===== config.mk =====
export PLATFORM = ihp-sg13g2
export DESIGN_NAME = vx_div_multi_unit
export DESIGN_NICKNAME = d
export VERILOG_FILES = /design/src/rtl/vx_div_multi_unit_pkg.sv /design/src/rtl/vx_div_multi_unit_engine.sv /design/src/rtl/vx_div_multi_unit.sv
export SDC_FILE = /design/constraint.sdc
export NUM_CORES = 2
export LEC_CHECK = 0
export BUFFER_PORTS_ARGS = -buffer_cell sg13g2_buf_4
export CORE_MARGIN = 24
export CORE_UTILIZATION = 35
export CTS_CLUSTER_DIAMETER = 30
export DETAILED_ROUTE_END_ITERATION = 8
export HOLD_SLACK_MARGIN = 0.05
export PLACE_DENSITY = 0.52
export SYNTH_ARGS = -nofsm -noshare
export SYNTH_HDL_FRONTEND = slang
export SYNTH_HIERARCHICAL = 1
export SYNTH_SLANG_ARGS = --single-unit

===== constraint.sdc =====
create_clock -name clk -period 4 [get_ports clk]
set_input_delay 0.2 -clock clk [delete_from_list [all_inputs] [get_ports clk]]
set_output_delay 0.2 -clock clk [all_outputs]
set_load 0.005 [all_outputs]

===== src/rtl/vx_div_multi_unit_pkg.sv =====
// vx_div_multi_unit_pkg: shared engine state type and width helpers for the multi-engine divider
package vx_div_multi_unit_pkg;
    typedef enum logic [1:0] {IDLE, CALC, DONE} eng_state_e;

    function automatic logic [63:0] div_all_ones(input int w);
        return (w >= 64) ? '1 : ((64'd1 << w) - 64'd1);
    endfunction

    function automatic logic [63:0] min_int(input int w);
        return 64'd1 << (w - 1);
    endfunction

    function automatic int ptr_width(input int n);
        return (n > 1) ? $clog2(n) : 1;
    endfunction
endpackage


===== src/rtl/vx_div_multi_unit_engine.sv =====
// vx_div_engine: one radix-2 restoring divide engine covering every lane of a warp
module vx_div_engine
    import vx_div_multi_unit_pkg::*;
#(
    parameter int WIDTH     = 32,
    parameter int LANES     = 4,
    parameter int TAG_WIDTH = 16
) (
    input  logic                   clk,
    input  logic                   reset,
    input  logic                   start,
    input  logic                   retire,
    input  logic                   is_signed,
    input  logic                   is_rem,
    input  logic [LANES-1:0]       lane_mask,
    input  logic [LANES*WIDTH-1:0] numer,
    input  logic [LANES*WIDTH-1:0] denom,
    input  logic [TAG_WIDTH-1:0]   tag_in,
    output eng_state_e             state,
    output logic [LANES*WIDTH-1:0] result,
    output logic [TAG_WIDTH-1:0]   tag
);
    localparam int CW = $clog2(WIDTH);
    localparam logic [WIDTH-1:0] ONES = WIDTH'(div_all_ones(WIDTH));

    eng_state_e state_q, state_d;
    logic [CW-1:0] cnt_q, cnt_d;
    logic [LANES-1:0][WIDTH-1:0] rem_q, rem_d, quo_q, quo_d, den_q, den_d, res_q, res_d;
    logic [LANES-1:0] qneg_q, qneg_d, rneg_q, rneg_d, dz_q, dz_d, mask_q, mask_d;
    logic rsel_q, rsel_d;
    logic [TAG_WIDTH-1:0] tag_q, tag_d;
    logic [LANES-1:0][WIDTH-1:0] n_abs, d_abs, nrem, nquo, fin, eo;
    logic [LANES-1:0] n_neg, d_neg, d_zero;
    logic early;

    for (genvar i = 0; i < LANES; i++) begin : g_lane
        logic [WIDTH-1:0] n, d;
        logic [WIDTH:0] sh, diff;
        assign n         = numer[i*WIDTH +: WIDTH];
        assign d         = denom[i*WIDTH +: WIDTH];
        assign n_neg[i]  = is_signed & n[WIDTH-1];
        assign d_neg[i]  = is_signed & d[WIDTH-1];
        assign d_zero[i] = ~|d;
        assign n_abs[i]  = n_neg[i] ? -n : n;
        assign d_abs[i]  = d_neg[i] ? -d : d;
        assign eo[i]     = !lane_mask[i] ? '0 : (is_rem ? n : ONES);
        // shift in the next dividend bit; a borrow out of diff means the divisor does not fit
        assign sh      = {rem_q[i], quo_q[i][WIDTH-1]};
        assign diff    = sh - {1'b0, den_q[i]};
        assign nrem[i] = diff[WIDTH] ? sh[WIDTH-1:0] : diff[WIDTH-1:0];
        assign nquo[i] = {quo_q[i][WIDTH-2:0], ~diff[WIDTH]};
        assign fin[i]  = !mask_q[i] ? '0 :
                         rsel_q     ? (rneg_q[i] ? -nrem[i] : nrem[i]) :
                         dz_q[i]    ? ONES : (qneg_q[i] ? -nquo[i] : nquo[i]);
    end

    assign early = ~|(lane_mask & ~d_zero);

    always_comb begin
        state_d = state_q;
        cnt_d   = cnt_q;
        rem_d   = rem_q;
        quo_d   = quo_q;
        den_d   = den_q;
        res_d   = res_q;
        qneg_d  = qneg_q;
        rneg_d  = rneg_q;
        dz_d    = dz_q;
        mask_d  = mask_q;
        rsel_d  = rsel_q;
        tag_d   = tag_q;
        if (state_q == IDLE && start) begin
            state_d = early ? DONE : CALC;
            cnt_d   = CW'(WIDTH - 1);
            rem_d   = '0;
            quo_d   = n_abs;
            den_d   = d_abs;
            res_d   = eo;
            qneg_d  = n_neg ^ d_neg;
            rneg_d  = n_neg;
            dz_d    = d_zero;
            mask_d  = lane_mask;
            rsel_d  = is_rem;
            tag_d   = tag_in;
        end else if (state_q == CALC) begin
            rem_d = nrem;
            quo_d = nquo;
            cnt_d = cnt_q - 1'b1;
            if (cnt_q == '0) begin
                state_d = DONE;
                res_d   = fin;
            end
        end else if (state_q == DONE && retire) begin
            state_d = IDLE;
        end
    end

    always_ff @(posedge clk) begin
        state_q <= reset ? IDLE : state_d;
        cnt_q   <= cnt_d;
        rem_q   <= rem_d;
        quo_q   <= quo_d;
        den_q   <= den_d;
        res_q   <= res_d;
        qneg_q  <= qneg_d;
        rneg_q  <= rneg_d;
        dz_q    <= dz_d;
        mask_q  <= mask_d;
        rsel_q  <= rsel_d;
        tag_q   <= tag_d;
    end

    assign state  = state_q;
    assign result = res_q;
    assign tag    = tag_q;
endmodule


===== src/rtl/vx_div_multi_unit.sv =====
// vx_div_multi_unit: round-robin allocation over divide engines with strictly in-order retire
module vx_div_multi_unit
    import vx_div_multi_unit_pkg::*;
#(
    parameter int WIDTH     = 32,
    parameter int LANES     = 4,
    parameter int NUM_UNITS = 2,
    parameter int TAG_WIDTH = 16
) (
    input  logic                   clk,
    input  logic                   reset,
    input  logic                   valid_in,
    output logic                   ready_in,
    input  logic                   is_signed,
    input  logic                   is_rem,
    input  logic [LANES-1:0]       lane_mask,
    input  logic [LANES*WIDTH-1:0] numer,
    input  logic [LANES*WIDTH-1:0] denom,
    input  logic [TAG_WIDTH-1:0]   tag_in,
    output logic                   valid_out,
    input  logic                   ready_out,
    output logic [LANES*WIDTH-1:0] result,
    output logic [TAG_WIDTH-1:0]   tag_out
);
    localparam int PW = ptr_width(NUM_UNITS);
    localparam logic [PW-1:0] LAST = PW'(NUM_UNITS - 1);

    logic [PW-1:0] alloc_q, alloc_d, retire_q, retire_d;
    eng_state_e st [NUM_UNITS];
    logic [LANES*WIDTH-1:0] res [NUM_UNITS];
    logic [TAG_WIDTH-1:0] tags [NUM_UNITS];
    logic fire_in, fire_out;

    assign ready_in  = st[alloc_q] == IDLE;
    assign valid_out = st[retire_q] == DONE;
    assign result    = res[retire_q];
    assign tag_out   = tags[retire_q];
    assign fire_in   = valid_in && ready_in;
    assign fire_out  = valid_out && ready_out;

    for (genvar u = 0; u < NUM_UNITS; u++) begin : g_eng
        vx_div_engine #(
            .WIDTH(WIDTH),
            .LANES(LANES),
            .TAG_WIDTH(TAG_WIDTH)
        ) u_eng (
            .clk(clk),
            .reset(reset),
            .start(fire_in && alloc_q == PW'(u)),
            .retire(fire_out && retire_q == PW'(u)),
            .is_signed(is_signed),
            .is_rem(is_rem),
            .lane_mask(lane_mask),
            .numer(numer),
            .denom(denom),
            .tag_in(tag_in),
            .state(st[u]),
            .result(res[u]),
            .tag(tags[u])
        );
    end

    always_comb begin
        alloc_d  = fire_in ? ((alloc_q == LAST) ? '0 : alloc_q + 1'b1) : alloc_q;
        retire_d = fire_out ? ((retire_q == LAST) ? '0 : retire_q + 1'b1) : retire_q;
    end

    always_ff @(posedge clk) begin
        if (reset) begin
            alloc_q  <= '0;
            retire_q <= '0;
        end else begin
            alloc_q  <= alloc_d;
            retire_q <= retire_d;
        end
    end
endmodule


==> flow_summary_export.csv <==
group,metric,value,unit
placed_design,dpl-instance-area,184000,um2
setup_path,worstSetupEndpointType,"flop",
sta,max-slew-margin-rel,0.694,
sta,layout_worst_path_cycle_share,0.964,
clocking,htreeDepth,6,
setup_path,crit_slowest_cell,"dlygate4sd3_1",
clocking,clockBufferDepth,4,
route,num_vias,99300,
clocking,clk_pin_slew,0.02,ns
sta,fin_setup_tns,0,ns
sta,setup_ws,0.145,ns
setup_path,worstPathRequired,4.37,ns
floorplan,die-width,760,um
cells_and_area,syn2layout_area_growth,22.5,%
floorplan,rows,187,
route,wl,545000,um
global_routing,grt_pass1_vias,97200,
floorplan,tap_cells,0,
clocking,clock_latency,0.52,ns
placed_design,io_buffer_count,427,
setup_path,cp-start-kind,"input pin",
route,ant_nets,0,
global_routing,grt_first_pass_wirelength,773000,um
min_path,hold_class,"input pin to flop",
setup_path,path_class,"input pin to flop",
clocking,cts-root-buf,"buf_16",
sta,slew_viol_final,0,
sta,finalHoldViolations,0,
global_routing,antenna_found_initial,18,
route,via_per_inst,6.26,
setup_path,cp.arrival,4.23,ns
clocking,cts_buffers,503,
global_routing,globalRouteOverflowTotal,0,
placed_design,dp_hpwl,446000,um
outcome,violations,"fanout limit",
power_and_ir_drop,vdd_drop_max,32.5,mV
route,dr.pass1.iters,5,
power_and_ir_drop,p_leak,19200,nW
sta,fin_crit,3.86,ns
outcome,outcome,"finished with violations",
setup_path,crit_chain,"dlygate4sd3_1 -> buf_4 -> nor4_2 -> and4_1 -> nand4_1 -> nor4_1 -> nand2b_1 -> or4_1 -> nor3_1 -> nand2b_2 -> or4_1 -> nor4_1 -> nand3_1 -> nor4_2 -> buf_8 -> nand2b_1 -> a22oi_1 -> nand3_1 -> a21o_1 -> a21oi_1 -> dlygate4sd3_1",
setup_path,cpPeakStageDelay,0.44,ns
cells_and_area,nNetsFinal,15800,
floorplan,fp.dieH,760,um
yosys,yosysWarnings,5,
yosys,syn_avg_cell_area,12.8,um2
sta,finalSetupViolCount,0,
route,drtIter0Drc,6661,
yosys,synth_cells,13800,
route,drc,0,
yosys,yosys.cell_types.count,41,
floorplan,dieArea,577000,um2
sta,skew,0.0349,ns
sta,whs,0.227,ns
floorplan,ios,428,
flow_run,cap_viol_max_count,0,
cells_and_area,fillCellCount,31400,
sta,fmax,259,MHz
sta,worstMarginPinSlew,0.767,ns
yosys,yosysSeqAreaShare,0.306,
yosys,syn_area,177000,um2
cells_and_area,fin_util,0.432,
sta,drv_fanout,4,
cells_and_area,final_cell_area,217000,um2
floorplan,start_util,0.353,
placed_design,gp_congestion,0.606,
yosys,synth-seq-cells,1106,
floorplan,core_area,503000,um2
placed_design,preCtsSetupSlack,0.0504,ns
global_routing,grt_usage,0.117,
clocking,cts_tree,"done",
route,wl_per_cell,34.4,um
global_routing,grt_start_max_net_pins,17,
power_and_ir_drop,pwr_density_cell,418,nW/um2
setup_path,path_max_fanout,8,
cells_and_area,drive_gt1_frac,0.0796,
clocking,cts.sinks,1106,
-- worst paths after layout --
kind	from	end	slack [ns]	cells past startpoint
worst min register to register	g_eng[1].u_eng/den_q[25]	g_eng[1].u_eng/den_q[25]	0.28	2
worst max-delay path	denom[65]	g_eng[0].u_eng/state[1]	0.14	21
worst min-delay path	numer[1]	g_eng[1].u_eng/nquo[5]	0.23	6
worst max register to register	g_eng[1].u_eng/den_q[57]	g_eng[1].u_eng/result[62]	0.23	18
-- cells in the mapped netlist, drive strengths merged --
cell / number / area share
nand3b: 75 / 0.0054
nand2b: 477 / 0.025
o21ai: 1652 / 0.085
nor3: 370 / 0.019
a21oi: 644 / 0.033
nor2b: 301 / 0.015
dfrbpq: 1106 / 0.31
xnor2: 905 / 0.074
or4: 87 / 0.0071
tiehi: 3 / 0.00012
a22oi: 499 / 0.031
mux2: 263 / 0.027
nand3: 319 / 0.016
nor2: 913 / 0.037
and4: 65 / 0.0053
nor4: 226 / 0.016
and2: 175 / 0.0090
or3: 96 / 0.0069
a221oi: 330 / 0.027
a21o: 194 / 0.014
xor2: 449 / 0.037
inv: 744 / 0.023
or2: 142 / 0.0073
and3: 94 / 0.0067
buf: 1903 / 0.091
nand2: 1587 / 0.065
nand4: 190 / 0.012
-- area by class of cell --
type	instances	area, um2	share of cell area
Clock inverter	253	1560	0.00719
Antenna cell	2	10.9	0.0000501
Timing Repair Buffer	2034	21700	0.100
Sequential cell	1106	54200	0.249
Multi-Input combinational cell	10100	103000	0.474
Tie cell	1106	8030	0.0370
Clock buffer	567	24600	0.113
Inverter	744	4060	0.0187
-- metrics by stage --
step	instances	power, mW
4_1_cts	15800	90.2
2_1_floorplan	14900	52.3
3_5_place_dp	14600	63.3
6_report	15900	90.8
5_1_grt	15900	95.8
3_3_place_gp	14600	63.4
-- sequential cells by signal, indices dropped and copies added (netlist names) --
register               count
g_eng.u_eng/g_lane.sh    264
g_eng.u_eng/den_q        256
g_eng.u_eng/result       256
g_eng.u_eng/nquo         248
g_eng.u_eng/tag           32
g_eng.u_eng/cnt_q         10
g_eng.u_eng/dz_q           8
g_eng.u_eng/mask_q         8
g_eng.u_eng/qneg_q         8
g_eng.u_eng/rneg_q         8
g_eng.u_eng/state          4
g_eng.u_eng/rsel_q         2
alloc_q                    1
retire_q                   1
-- logic make-up (layout without fill, tap and decap cells) --
family          after synthesis  after routing  share of synthesized area
simple gates               5117           5117                      0.253
compound gates             3319           3319                      0.189
buf+inv                    2647           3598                      0.114
xor+xnor                   1354           1354                      0.111
flops                      1106           1106                      0.306
mux                         263            263                     0.0269
other cells                   3           1108                   0.000123
-- metal layers --
| metal | wire length, um | vias to the layer above | share of wire | track usage |
|---|---|---|---|---|
| Metal1 | - | 49900 | - | - |
| Metal2 | 256000 | 46400 | 0.47 | 0.258 |
| Metal3 | 264000 | 2878 | 0.48 | 0.209 |
| Metal4 | 24100 | 106 | 0.044 | 0.00366 |
| Metal5 | 1300 | - | 0.0024 | 0.000162 |
-- timing repair --
item,CTS,global route
endpoints found under the setup margin,0,66
hold buffers,394,0
setup buffers,0,32
gates resized for setup,0,11
hold endpoints to repair,779,0
-- power breakdown --
group / switching, mW / internal [mW] / total [mW]
clock network: 6.63 / 19.8 / 26.4
logic: 24.3 / 14.8 / 39.1
registers: 3.82 / 21.5 / 25.3
total: 34.8 / 56.0 / 90.8
-- placed cells by master, fill, tap and decap left out, types with 4 or more instances in the layout --
master | netlist | routed
a21o_1 | 192 | 191
a21oi_1 | 634 | 634
a21oi_2 | 10 | 10
a221oi_1 | 330 | 330
a22oi_1 | 499 | 499
and2_1 | 175 | 175
and3_1 | 94 | 94
and4_1 | 65 | 65
buf_1 | 1498 | 1136
buf_16 | 16 | 517
buf_2 | 258 | 62
buf_4 | 102 | 435
buf_8 | 29 | 57
dfrbpq_1 | 1106 | 1106
dlygate4sd3_1 | 0 | 394
inv_1 | 738 | 891
inv_2 | 6 | 105
mux2_1 | 262 | 262
nand2_1 | 1584 | 1583
nand2_2 | 3 | 4
nand2b_1 | 466 | 464
nand2b_2 | 11 | 13
nand3_1 | 319 | 319
nand3b_1 | 75 | 75
nand4_1 | 190 | 190
nor2_1 | 908 | 906
nor2_2 | 5 | 7
nor2b_1 | 298 | 298
nor3_1 | 359 | 359
nor3_2 | 11 | 11
nor4_1 | 197 | 193
nor4_2 | 29 | 33
o21ai_1 | 1652 | 1652
or2_1 | 142 | 142
or3_1 | 96 | 96
or4_1 | 87 | 87
tiehi | 3 | 1106
xnor2_1 | 905 | 905
xor2_1 | 449 | 449
-- critical path: cells and delay by family --
kind | cells | cell delay [ns]
buf+inv | 4 | 1.07
compound gates | 3 | 0.34
simple gates | 14 | 2.62
(Power assumes the default switching activity.)
